===== src/rtl/btn_pulse_gen_if.sv =====
// btn_pulse_gen_if: command bus from the button front-end to the calculator core
interface btn_pulse_gen_if;
    logic [3:0] num_o;
    logic       busy;
    logic [3:0] stable_o;
    modport master (output num_o, busy, stable_o);
    modport slave  (input  num_o, busy, stable_o);
endinterface


===== src/rtl/btn_pulse_gen.sv =====
// btn_pulse_gen: synchronise and debounce four buttons, emit one-hot single-cycle command pulses.
// Define BTN_AUTO_REPEAT_EN to auto-repeat bit0 (increment) while it is held.
module btn_pulse_gen #(
    parameter int DB_CYCLES  = 16,
    parameter int GAP_CYCLES = 1,
    parameter int RPT_DELAY  = 64,
    parameter int RPT_PERIOD = 16
) (
    input  logic            clk,
    input  logic            rst_n,
    input  logic [3:0]      btn_raw,
    btn_pulse_gen_if.master bus
);
    localparam int DBW = $clog2(DB_CYCLES + 1);
    localparam int GW  = $clog2(GAP_CYCLES + 1);

    typedef enum logic [1:0] {IDLE, PULSE, GAP} state_t;

    state_t              state_q, state_d;
    logic [3:0]          meta_q, sync_q;
    logic [3:0]          stable_q, stable_d;
    logic [3:0][DBW-1:0] cnt_q, cnt_d;
    logic [3:0]          pend_q, pend_d;
    logic [3:0]          num_q, num_d;
    logic [GW-1:0]       gap_q, gap_d;
    logic [3:0]          rise, sel, clr;
    logic                rpt;

    if (DB_CYCLES < 2 || GAP_CYCLES < 1 || RPT_PERIOD < 1 || RPT_DELAY < RPT_PERIOD) begin : g_bad_cfg
        $error("btn_pulse_gen: invalid parameter set");
    end

    // Debounce: a level change is accepted after DB_CYCLES consecutive differing samples.
    always_comb begin
        stable_d = stable_q;
        cnt_d    = cnt_q;
        for (int i = 0; i < 4; i++) begin
            if (sync_q[i] == stable_q[i]) begin
                cnt_d[i] = '0;
            end else if (cnt_q[i] == DBW'(DB_CYCLES - 1)) begin
                cnt_d[i]    = '0;
                stable_d[i] = ~stable_q[i];
            end else begin
                cnt_d[i] = cnt_q[i] + DBW'(1);
            end
        end
    end

    assign rise = stable_d & ~stable_q;
    assign sel  = pend_q[3] ? 4'b1000 :
                  pend_q[2] ? 4'b0100 :
                  pend_q[1] ? 4'b0010 :
                  pend_q[0] ? 4'b0001 : 4'b0000;

    // Output FSM: a pulse, GAP_CYCLES idle cycles, then the next pending command straight away.
    always_comb begin
        state_d = state_q;
        num_d   = '0;
        gap_d   = gap_q;
        clr     = '0;
        if (state_q == PULSE) begin
            state_d = GAP;
            gap_d   = GW'(GAP_CYCLES - 1);
        end else if (state_q == GAP && gap_q != '0) begin
            gap_d = gap_q - GW'(1);
        end else if (|pend_q) begin
            state_d = PULSE;
            num_d   = sel;
            clr     = sel[3] ? 4'hf : sel;
        end else begin
            state_d = IDLE;
        end
    end

`ifdef BTN_AUTO_REPEAT_EN
    localparam int HW = $clog2(RPT_DELAY + 1);
    logic [HW-1:0] hold_q, hold_d;

    // Hold timer: cycles since stable[0] rose, reloaded after each repeat so later ones follow every RPT_PERIOD.
    always_comb begin
        hold_d = '0;
        rpt    = 1'b0;
        if (stable_q[0] && !clr[3]) begin
            hold_d = hold_q + HW'(1);
            if (hold_d == HW'(RPT_DELAY)) begin
                rpt    = 1'b1;
                hold_d = HW'(RPT_DELAY - RPT_PERIOD);
            end
        end
    end

    // Hold timer register.
    always_ff @(posedge clk or negedge rst_n) begin
        if (!rst_n) hold_q <= '0;
        else        hold_q <= hold_d;
    end
`else
    assign rpt = 1'b0;
`endif

    assign pend_d = (pend_q & ~clr) | rise | {3'b000, rpt};

    // State registers: synchroniser, debounce, pending flags and FSM.
    always_ff @(posedge clk or negedge rst_n) begin
        if (!rst_n) begin
            meta_q   <= '0;
            sync_q   <= '0;
            stable_q <= '0;
            cnt_q    <= '0;
            pend_q   <= '0;
            num_q    <= '0;
            gap_q    <= '0;
            state_q  <= IDLE;
        end else begin
            meta_q   <= btn_raw;
            sync_q   <= meta_q;
            stable_q <= stable_d;
            cnt_q    <= cnt_d;
            pend_q   <= pend_d;
            num_q    <= num_d;
            gap_q    <= gap_d;
            state_q  <= state_d;
        end
    end

    assign bus.num_o    = num_q;
    assign bus.busy     = (state_q != IDLE) | (|pend_q);
    assign bus.stable_o = stable_q;
endmodule


===== src/flat_wrapper.sv =====
// flat-port wrapper written by rule: the top's interface ports become plain ports
module btn_pulse_gen_flat 
#(
    parameter int DB_CYCLES  = 16,
    parameter int GAP_CYCLES = 1,
    parameter int RPT_DELAY  = 64,
    parameter int RPT_PERIOD = 16
)
  (clk, rst_n, btn_raw, bus_num_o, bus_busy, bus_stable_o);
  btn_pulse_gen_if bus_i ();
  input  logic clk;
  input  logic rst_n;
  input  logic [3:0] btn_raw;
  output wire logic [$bits(bus_i.num_o)-1:0] bus_num_o;
  output wire logic [$bits(bus_i.busy)-1:0] bus_busy;
  output wire logic [$bits(bus_i.stable_o)-1:0] bus_stable_o;
  assign bus_num_o = bus_i.num_o;
  assign bus_busy = bus_i.busy;
  assign bus_stable_o = bus_i.stable_o;
  btn_pulse_gen #(.DB_CYCLES(DB_CYCLES), .GAP_CYCLES(GAP_CYCLES), .RPT_DELAY(RPT_DELAY), .RPT_PERIOD(RPT_PERIOD)) u_core (.clk(clk), .rst_n(rst_n), .btn_raw(btn_raw), .bus(bus_i));
endmodule

===== config.mk =====
export PLATFORM = ihp-sg13g2
export DESIGN_NAME = btn_pulse_gen_flat
export DESIGN_NICKNAME = d
export VERILOG_FILES = /design/src/rtl/btn_pulse_gen_if.sv /design/src/rtl/btn_pulse_gen.sv /design/src/flat_wrapper.sv
export SDC_FILE = /design/constraint.sdc
export NUM_CORES = 1
export LEC_CHECK = 0
export ABC_AREA = 1
export BUFFER_PORTS_ARGS = -buffer_cell sg13g2_buf_2
export CAP_MARGIN = 20
export CORE_MARGIN = 24
export CORE_UTILIZATION = 30
export CTS_BUF_LIST = sg13g2_buf_4 sg13g2_buf_8
export CTS_CLUSTER_SIZE = 6
export DETAILED_ROUTE_END_ITERATION = 6
export HOLD_SLACK_MARGIN = 0.08
export PLACE_DENSITY = 0.48
export RECOVER_POWER = 50
export SYNTH_ARGS = -nofsm -noshare
export SYNTH_HDL_FRONTEND = slang
export SYNTH_SLANG_ARGS = --single-unit

===== constraint.sdc =====
create_clock -name clk -period 0.8 [get_ports clk]
set_input_delay 0.16 -clock clk [delete_from_list [all_inputs] [get_ports clk]]
set_output_delay 0.16 -clock clk [all_outputs]
set_load 0.02 [all_outputs]

Word-level counts from Yosys, hierarchy flattened
Cells that the tools add are included.

storage, ports and cells
  flip-flop bits (word level) = 43
  input port bits = 6
  output and inout bits = 9
  word-level logic and storage cells = 73

operators by class
  $add $sub $neg = 5
  equality and inequality tests = 11
  muxes and demuxes = 32
  bitwise gates (word level) = 10
  reduce and logical (&&, ||, !) cells = 4

operator list
  kind                                                                    count
  4-bit two-way mux                                                       10
  5-bit two-way mux                                                       8
  5-bit by 1-bit adder with 5-bit output (second input constant)          4
  5-bit by 4-bit equality test with 1-bit output (second input constant)  4
  1-bit two-way mux                                                       12
  4-bit AND                                                               2
  4-bit NOT                                                               2
  1-bit equality test                                                     4
  2-bit two-way mux                                                       2
  1-bit NOT                                                               4
  4-bit bitwise OR                                                        1
  2-bit nonzero test                                                      2
  4-bit OR reduction                                                      1
  2-bit by 1-bit equality test with 1-bit output (second input constant)  1
  2-bit equality test (second input constant)                             1
  2-bit by 1-bit != test with 1-bit output (second input constant)        1
  1-bit logical AND                                                       1
  1-bit bitwise OR                                                        1
  1-bit subtractor (second input constant)                                1

Longest topological paths before layout
Gate-level depths: netlist of run 1.

  word-level depth = 11
  mapped depth = 6
  depth with buffers taken out = 6

Worst setup path after synthesis of run 1
Ideal clock, no wire load.

  kind = reg2out
  start = register u_core.pend_q[3]
  end = output bus_busy
  arrival time = 0.555 ns
  data required time = 0.640 ns
  slack = 0.085 ns
  cell stages (with the launch flop) = 5
  path buffers = 0
  cell sequence = dfrbpq_1 -> nor2_1 -> nand2_1 -> nor2_1 -> nand3_1

on the way
  cells in the longest elaborated chain, start to end = 2

RTL lines
  what                    line                  text
  from (decl)             btn_pulse_gen.sv:23   logic [3:0] pend_q, pend_d;
  from (signal assigned)  btn_pulse_gen.sv:119  pend_q <= pend_d;
  4-bit OR reduction      btn_pulse_gen.sv:127  assign bus.busy = (state_q != IDLE) | (|pend_q);
  1-bit bitwise OR        btn_pulse_gen.sv:127
  to (decl)               flat_wrapper.sv:15    output wire logic [$bits(bus_i.busy)-1:0] bus_busy;

No other way between the ends.

Final worst setup path of run 1
  start = register u_core.pend_q[2]
  end = output bus_busy

The elaborated chain is that of the path after synthesis.

==> results by group, run 1 <==
Floorplanning
  • Die area: 0.0222 sq mm
  • Num rows: 26
  • Die X: between 100 and 150 um
  • Chip height: 149 um
  • Core ar.: between 0.009 and 0.01 sq mm
  • Top-level port count: 15
  • Tap cells: 0
  • Starting Density: between 30% and 40%

GRT
  • Global route total overflow: 0
  • Largest net degree at the start of global routing: 9
  • Global Route Usage Sum: about 2.8%
  • First-pass GRT wire length: approximately 6600 um
  • Vias in the first global route: ~1100
  • Initial antenna violation count: 0

Synth
  • Yosys Warn Count: 1
  • Post-Syn Nets: approximately 170
  • Syn_area_per_cell: approximately 19 sq um
  • Synth top area cells: dfrbpq_1 (69%), inv_1 (5.2%), nor2_1 (5.0%), nand2_1 (3.6%), o21ai_1 (3.3%)
  • Post-Syn Instances: between 150 and 200
  • Post-synth cell types: 15
  • Synth Register Bits: 43
  • Seq/Total Area, Yosys: between 60% and 70%
  • Synth top area share: between 60% and 70%
  • Mapped Area: 0.00305 sq mm
  • Synth area leader: dfrbpq_1

Power and ir drop
  • Leak: a little over 0.4 uW
  • Clk network pwr share: 22.5%
  • Power, Total: around 4000 uW
  • Net switching power: around 550 uW
  • Internal: between 3000 and 4000 uW
  • Switching Share: between 10 and 15%
  • Flop pwr share: about 75%
  • Logic pwr share: about 2.9%
  • Pwr dens: 1120 mW/mm^2
  • VDD IR-drop max: slightly above 8 mV

Route
  • Max Used Layer: Metal3
  • Metal4 WL post-DR: 0 um
  • WL Metal3: approximately 1700 um
  • WL final: approximately 4000 um
  • Vias post-DR: around 1100
  • Drt initial violations: 17
  • ANT nets after route: 0
  • WL Metal2: 2330 um
  • Routed len/inst: approximately 19 um
  • Initial DRT Pass Iterations: 4
  • Vias/cell: ~5.2
  • DRC viols: 0

STA
  • Final Hold Fails: 0
  • Max Freq: 1.07 GHz
  • Endpoints failing setup: 1
  • Least-Margin Pin Slew: 222 ps
  • Count of pins over their slew limit: 0
  • RSZ-0062 raised after global routing: true
  • Final critical-path required period: around 940 ps
  • Setup Skew: roughly 4.2 ps
  • Setup TNS: -139 ps
  • Fin Hold WS: 196 ps
  • Final WS setup: -139 ps
  • Final worst-path cycle share: 117%
  • Max-fanout violation count: 0
  • Slew HR: between 90 and 100%

Clock tree
  • H-tree levels: 3
  • Clk sinks: 43
  • Clock latency on the worst-skew pair: 230 ps
  • Worst-path clk slew: 40 ps
  • Num CTS Buffers: 9
  • Clk root buf: buf_4
  • CTS Buffer Depth: 2
  • TritonCTS clock tree: done

Final layout
  • Most frequent cells in the layout: dfrbpq_1 (39), inv_1 (32), nor2_1 (19), buf_1 (15)
  • Fillers: ~650
  • Multi-input gate area: approximately 790 sq um
  • Synth-to-Final Area Change: 16.5%
  • ANT cells: 0
  • Share of layout cells above drive strength 1: 20.2%
  • Most common cell after layout, fill and taps aside: dfrbpq_1
  • Fin util: 35.9%
  • Register area: around 0.0021 sq mm
  • Fin nets: 211

Setup path
  • CP max stage cell: dfrbpq_2
  • Worst path depth: 5
  • CP cell instances: nor2_2 > nand2_2 > nor2_2 > nand3_1 > buf_2
  • CP dominant cell by count: nor2_2
  • Endpoint type of the worst setup path: output pin
  • Flop-to-flop setup slack: 70 ps
  • Max incr delay on CP: about 190 ps
  • Arrival time worst endpoint: a little under 800 ps
  • Worst r2r dst: u_core.pend_q[1]
  • FF-to-FF Start: u_core.cnt_q[5]
  • Crit path kind: reg -> out
  • CP bufs+invs: 1
  • Top delay family on crit path: simple AND/OR/NAND/NOR gates
  • Worst Path Required: ~640 ps
  • R2R depth: 5
  • Critical path launch point type: register
  • CP max FO: 2

Run status
  • Outcome: complete, but fails checks
  • Failing checks: setup timing

Hold path
  • Hold Path Sink: u_core.sync_q[1]
  • Worst min-delay path startpoint: u_core.meta_q[1]
  • Hold WC Path Type: reg -> reg
  • Hold Crit Depth: 0

Run
  • Max cap viols: 0

Placement
  • Pre-CTS setup slack: around 42 ps
  • Buffers on Ports: 14
  • Placer congestion estimate: about 0.5
  • Hpwl dp: between 2000 and 3000 um
## how the worst max path moves through the flow
stage / start / end / slack (ps)
floorplan: u_core.pend_q[3] / bus_busy / 90
global placement: u_core.pend_q[1] / bus_busy / 70
detailed placement: u_core.pend_q[2] / bus_busy / 40
CTS: u_core.pend_q[2] / bus_busy / -160
global route: u_core.pend_q[2] / bus_busy / -240
finish: u_core.pend_q[2] / bus_busy / -140
## layer usage
metal   up-vias  global-route usage [%]
Metal1      628                       -
Metal2      463                    7.24
Metal3        0                    4.25
Metal4        0                       0
Metal5        -                       0
## cells in the mapped netlist, drive strengths merged
cell and instances:
nor2b 8, a21oi 4, nand3 8, nor3 8, nor2 21, nand2 19, nor4 1, dfrbpq 43
o21ai 11, nand2b 4, inv 30, xor2 4
## state kept, by name, indices dropped and copies added (netlist names)
name / cells
u_core.cnt_q: 20
u_core.sync_q: 4
u_core.bus.num_o: 4
u_core.gap_q: 1
u_core.state_q: 2
u_core.bus.stable_o: 4
u_core.meta_q: 4
u_core.pend_q: 4
## logic make-up (layout without fill, tap and decap cells)
| family | Yosys count | after routing | share of synthesized area, % |
|---|---|---|---|
| flops | 43 | 43 | 69.1 |
| xor+xnor | 4 | 4 | 1.90 |
| compound gates | 15 | 15 | 4.46 |
| buf+inv | 30 | 77 | 5.41 |
| simple gates | 69 | 69 | 19.2 |
## area by class of cell
| class | count | area share, % |
|---|---|---|
| inverter | 30 | 4.85 |
| sequential | 43 | 59.5 |
| clock inverter | 5 | 0.766 |
| timing repair buffer | 33 | 8.89 |
| multi-input combinational | 88 | 22.3 |
| clock buffer | 9 | 3.68 |
## metrics by stage
step,cell area (sq um),std cells
floorplan,3050,161
global placement,3290,185
detailed placement,3290,185
CTS,3520,203
global route,3550,208
finish,3550,208
## what timing repair did
action,in CTS,in global routing
setup buffers,0,5
endpoints found under the hold margin,4,0
endpoints found under the setup margin,1,8
pin swaps,0,5
hold buffers,4,0
resized for setup,4,8
## power groups by stage
| stage | combinational (uW) | sequential (uW) | clock [uW] |
|---|---|---|---|
| global placement | 110 | 3010 | 0 |
| CTS | 127 | 2970 | 941 |
| finish | 116 | 2980 | 899 |
| global route | 132 | 2980 | 1030 |
| floorplan | 51.4 | 3010 | 0 |
| detailed placement | 113 | 3010 | 0 |
Note: power is estimated with default switching activity, not from simulation.
==> run 2: changes to the inputs <==
--- a/config.mk
+++ b/config.mk
@@ -8,9 +8,9 @@
 export ABC_AREA = 1
 export BUFFER_PORTS_ARGS = -buffer_cell sg13g2_buf_2
 export CAP_MARGIN = 20
-export CORE_MARGIN = 24
+export CORE_MARGIN = 30
 export CORE_UTILIZATION = 30
-export CTS_BUF_LIST = sg13g2_buf_4 sg13g2_buf_8
+export CTS_BUF_LIST = sg13g2_buf_2
 export CTS_CLUSTER_SIZE = 6
 export DETAILED_ROUTE_END_ITERATION = 6
 export HOLD_SLACK_MARGIN = 0.08
==> results by group, run 2 (synthesized netlist as in run 1, its figures left out) <==
Setup path
  • Critical path launch point type: register
  • CP max stage cell: dfrbpq_1
  • Arrival time worst endpoint: just over 800 ps
  • FF-to-FF Start: u_core.bus.stable_o[3]
  • CP max FO: 2
  • Crit path kind: reg -> out
  • CP dominant cell by count: nor2_2
  • Flop-to-flop setup slack: around 50 ps
  • R2R depth: 4
  • Max incr delay on CP: roughly 200 ps
  • Worst Path Required: ~640 ps
  • Top delay family on crit path: simple AND/OR/NAND/NOR gates
  • CP cell instances: nor2_2 > nand2_2 > nor2_2 > nand3_1 > buf_2
  • CP bufs+invs: 1
  • Worst r2r dst: u_core.cnt_q[17]
  • Endpoint type of the worst setup path: output pin

GRT
  • Global route total overflow: 0
  • First-pass GRT wire length: around 6700 um
  • Global Route Usage Sum: 2.38%
  • Vias in the first global route: roughly 1200
  • Initial antenna violation count: 0
  • Largest net degree at the start of global routing: 9

Route
  • Metal4 WL post-DR: roughly 8 um
  • Routed len/inst: between 15 and 20 um
  • ANT nets after route: 0
  • DRC viols: 0
  • Initial DRT Pass Iterations: 4
  • Vias/cell: 5.12
  • Vias post-DR: roughly 1100
  • WL Metal3: about 1800 um
  • WL final: about 4200 um
  • WL Metal2: ~2500 um
  • Drt initial violations: 31

Power and ir drop
  • Logic pwr share: under 10%
  • Switching Share: 14.3%
  • Clk network pwr share: between 15 and 20%
  • Internal: approximately 3200 uW
  • Leak: ~0.41 uW
  • Net switching power: between 500 and 600 uW
  • VDD IR-drop max: approximately 6.6 mV
  • Flop pwr share: about four fifths
  • Pwr dens: 1060 mW/mm^2
  • Power, Total: about 3800 uW

Placement
  • Hpwl dp: just over 3000 um
  • Placer congestion estimate: about 0.48
  • Cell area after placement: ~0.0033 sq mm
  • Buffers on Ports: 14
  • Total placed cells including tap cells: about 190

Clock tree
  • Clk root buf: buf_2
  • CTS Buffer Depth: 2
  • Num CTS Buffers: 9
  • Clock latency on the worst-skew pair: 250 ps
  • Clk sinks: 43
  • Worst-path clk slew: 70 ps
  • TritonCTS clock tree: done
  • H-tree levels: 3

Floorplanning
  • Top-level port count: 15
  • Die area: around 0.026 sq mm
  • Num rows: 26
  • Die X: between 150 and 200 um
  • Chip height: ~160 um
  • Core ar.: 0.00986 sq mm
  • Tap cells: 0
  • Starting Density: ~31%

STA
  • Endpoints failing setup: 1
  • RSZ-0062 raised after global routing: true
  • Final Hold Fails: 0
  • Final WS setup: -182 ps
  • Count of pins over their slew limit: 0
  • Least-Margin Pin Slew: between 200 and 250 ps
  • Slew HR: 90.9%
  • Setup Skew: roughly 6.1 ps
  • Final critical-path required period: 982 ps
  • Max Freq: about 1.0 GHz
  • Setup TNS: -182 ps
  • Max-fanout violation count: 0
  • Final worst-path cycle share: 123%

Final layout
  • Largest reg by FF count: u_core.cnt_q
  • Fin nets: 221
  • Share of layout cells above drive strength 1: about a fifth
  • Fin util: 36.1%
  • Synth-to-Final Area Change: 16.8%
  • Cell Count, Final, Fillers Out: 218
  • Most frequent cells in the layout: inv_1 (33), dfrbpq_1 (32), buf_1 (26), buf_2 (22), nor2_1 (19)
  • Fillers: roughly 640
  • Fin area: 0.00356 sq mm
  • Most common cell after layout, fill and taps aside: inv_1
  • ANT cells: 0
  • Max reg flops: 20

Hold path
  • Hold Crit Depth: 0
  • Worst min-delay path startpoint: u_core.meta_q[3]
  • Hold WC Path Type: reg -> reg
  • Hold Path Sink: u_core.sync_q[3]

Run status
  • Failing checks: setup timing
  • Outcome: complete, but fails checks

Run
  • Max cap viols: 0
==> run 2: cell count changes in the layout (fill, tap and decap cells not counted), sizes merged <==
cell / change
buf: +10
==> run 2: final cells by class <==
class / count / area [sq um] / area share, %
inverters: 30 / 167 / 4.68
clock inverters: 5 / 27.2 / 0.764
multi-input cells: 88 / 789 / 22.1
clock buffers: 9 / 81.6 / 2.29
flip-flops and latches: 43 / 2130 / 59.7
repair buffers: 43 / 372 / 10.4
==> run 2: stage by stage <==
step / worst slack, ps / hold slack [ps]
3_5_place_dp: 41.7 / 184
4_1_cts: -214 / 161
6_report: -182 / 201
2_1_floorplan: 85.3 / 184
3_3_place_gp: 61.0 / 185
5_1_grt: -267 / 205
==> run 2: layer usage <==
metal   track usage [%]  share of wire (%)  vias up
Metal1                -                  -      644
Metal3             3.76                 42        2
Metal2             6.02                 58      471
Metal4                0               0.19        0
Metal5                0                  0        -
==> run 2: how the worst max path moves through the flow <==
stage,from,end,cells after the start
detailed placement,u_core.cnt_q[10],u_core.bus.stable_o[2],4
finish,u_core.pend_q[2],bus_busy,5
global placement,u_core.pend_q[2],bus_busy,5
CTS,u_core.pend_q[2],bus_busy,5
global route,u_core.pend_q[2],bus_busy,5
floorplan,u_core.pend_q[3],bus_busy,4
==> run 2: repair_timing <==
| item | in CTS | in global routing |
|---|---|---|
| hold endpoints to repair | 4 | 0 |
| gates resized for setup | 2 | 13 |
| setup endpoints to repair | 2 | 10 |
| hold buffers | 4 | 0 |
| pin swaps | 0 | 5 |
| setup buffers | 6 | 14 |
==> run 2: power by group through the flow <==
stage	Sequential [uW]	Clock, uW	Combinational, uW
finish	2970	694	121
global route	2960	794	137
CTS	2960	720	134
detailed placement	3010	0	122
global placement	3010	0	116
floorplan	3010	0	51.4
==> run 3: changes to the inputs <==
--- a/config.mk
+++ b/config.mk
@@ -14,8 +14,9 @@
 export CTS_CLUSTER_SIZE = 6
 export DETAILED_ROUTE_END_ITERATION = 6
 export HOLD_SLACK_MARGIN = 0.08
-export PLACE_DENSITY = 0.48
+export PLACE_DENSITY = 0.46
 export RECOVER_POWER = 50
+export SKIP_LAST_GASP = 1
 export SYNTH_ARGS = -nofsm -noshare
 export SYNTH_HDL_FRONTEND = slang
 export SYNTH_SLANG_ARGS = --single-unit
==> constraint.sdc (replaced) <==
create_clock -name clk -period 1.15 [get_ports clk]
set_input_delay 0.23 -clock clk [delete_from_list [all_inputs] [get_ports clk]]
set_output_delay 0.23 -clock clk [all_outputs]
set_load 0.02 [all_outputs]
==> results by group, run 3 (synthesized netlist as in run 1, its figures left out) <==
Power and ir drop
  • Leak: 0.407 uW
  • Switching Share: between 10 and 15%
  • Internal: 2240 uW
  • Logic pwr share: under 10%
  • Power, Total: 2630 uW
  • Flop pwr share: between 70% and 80%
  • VDD IR-drop max: approximately 3.6 mV
  • Pwr dens: about 760 mW/mm^2
  • Net switching power: 384 uW
  • Clk network pwr share: a little under a fifth

Clock tree
  • Clk sinks: 43
  • Num CTS Buffers: 9
  • TritonCTS clock tree: done
  • H-tree levels: 3
  • CTS Buffer Depth: 2
  • Clk root buf: buf_2
  • Worst-path clk slew: about 70 ps
  • Clock latency on the worst-skew pair: about 250 ps

Final layout
  • Fillers: about 670
  • Synth-to-Final Area Change: 13.1%
  • Largest reg by FF count: u_core.cnt_q
  • ANT cells: 0
  • Multi-input gate area: approximately 790 sq um
  • Most frequent cells in the layout: dfrbpq_1 (41), inv_1 (34), buf_2 (22), nor2_1 (19), nand2_1 (14)
  • Register area: 0.00211 sq mm
  • Most common cell after layout, fill and taps aside: dfrbpq_1
  • Fin nets: roughly 210
  • Max reg flops: 20
  • Share of layout cells above drive strength 1: roughly 18%

Route
  • Vias post-DR: 1079
  • ANT nets after route: 0
  • Vias/cell: about 5.3
  • Metal4 WL post-DR: approximately 18 um
  • WL Metal3: roughly 1800 um
  • WL final: 4220 um
  • Max Used Layer: Metal4
  • WL Metal2: roughly 2400 um
  • Initial DRT Pass Iterations: 4
  • Drt initial violations: 40
  • Routed len/inst: 20.6 um
  • DRC viols: 0

STA
  • Least-Margin Pin Slew: roughly 220 ps
  • Max-fanout violation count: 0
  • Endpoints failing setup: 0
  • Setup Skew: between 10 and 15 ps
  • Final critical-path required period: between 1000 and 1500 ps
  • Count of pins over their slew limit: 0
  • Fin Hold WS: around 190 ps
  • Final Hold Fails: 0
  • Final worst-path cycle share: between 90% and 100%
  • Slew HR: 91.2%
  • Max Freq: between 0.9 and 1 GHz

Setup path
  • CP max FO: 4
  • Critical path launch point type: register
  • Arrival time worst endpoint: about 820 ps
  • Worst Path Required: between 900 and 1000 ps
  • Crit path kind: reg -> out
  • Endpoint type of the worst setup path: output pin

Floorplanning
  • Tap cells: 0
  • Die X: between 150 and 200 um
  • Top-level port count: 15
  • Num rows: 26
  • Starting Density: between 30% and 40%
  • Chip height: 161 um
  • Core ar.: 0.00986 sq mm
  • Die area: roughly 0.026 sq mm

Placement
  • Hpwl dp: roughly 3100 um
  • Placer congestion estimate: between 0.4 and 0.5
  • Buffers on Ports: 14

GRT
  • Global route total overflow: 0
  • Global Route Usage Sum: 2.42%
  • Largest net degree at the start of global routing: 9
  • Vias in the first global route: between 1000 and 1500
  • First-pass GRT wire length: slightly below 7000 um
  • Initial antenna violation count: 0

Hold path
  • Hold WC Path Type: reg -> reg

Run
  • Max cap viols: 0

Run status
  • Outcome: complete, no violations
## run 3: changes by cell type in the layout (fill, tap and decap cells not counted)
cell      delta
buf_1       -13
dfrbpq_1     +9
dfrbpq_2     -9
inv_1        +1
inv_2        -1
## run 3: final timing paths
| check | startpoint | end | slack, ps | cells past startpoint |
|---|---|---|---|---|
| worst max-delay path | u_core.pend_q[2] | bus_busy | 100 | 5 |
| worst min-delay path | u_core.meta_q[0] | u_core.sync_q[0] | 190 | 0 |
| worst max register to register | u_core.cnt_q[5] | u_core.pend_q[1] | 390 | 5 |
| worst min register to register | u_core.meta_q[0] | u_core.sync_q[0] | 190 | 0 |
| max in group asynchronous | rst_n | u_core.bus.num_o[0] | 520 | 3 |
| min in group asynchronous | rst_n | u_core.cnt_q[16] | 270 | 1 |
## run 3: critical path, cell delays in order (launching register included)
cell      delay, ps
dfrbpq_2        210
nor2_2           60
nand2_2          60
nor2_2           60
nand3_1          70
buf_2           110
## run 3: cell type report
cell class / instances / share of cell area [%]
repair buffers: 30 / 8.04
clock inverters: 5 / 0.789
flip-flops and latches: 43 / 61.1
multi-input cells: 88 / 22.9
inverters: 30 / 4.78
clock buffers: 9 / 2.37
## run 3: stage by stage
stage / instances / utilization (%) / TNS (ps) / setup WS (ps) / area [sq um]
after CTS: 201 / 34.7 / 0 / 13.5 / 3420
after global routing: 205 / 35.0 / -0.434 / -0.434 / 3450
after global placement: 183 / 32.9 / 0 / 296 / 3240
final: 205 / 35.0 / 0 / 99.7 / 3450
after floorplan: 161 / - / 0 / 365 / 3050
after detailed placement: 183 / 32.9 / 0 / 304 / 3240
## run 3: repair_timing
action	4_1_cts	5_1_grt
hold buffers	4	0
setup buffers	0	4
resized for setup	1	4
hold endpoints to repair	4	0
setup endpoints to repair	1	1
## run 3: power by group through the flow
stage,registers [uW],clock network (uW),logic [uW]
2_1_floorplan,2090,0,35.7
3_3_place_gp,2090,0,71.1
3_5_place_dp,2090,0,75.1
4_1_cts,2050,510,84.0
5_1_grt,2050,564,91.0
6_report,2060,491,80.3
## run 3: routing by layer
metal   up-vias  GRT usage (%)
Metal1      613              -
Metal2      460           6.37
Metal3        6           3.63
Metal4        0              0
Metal5        -              0
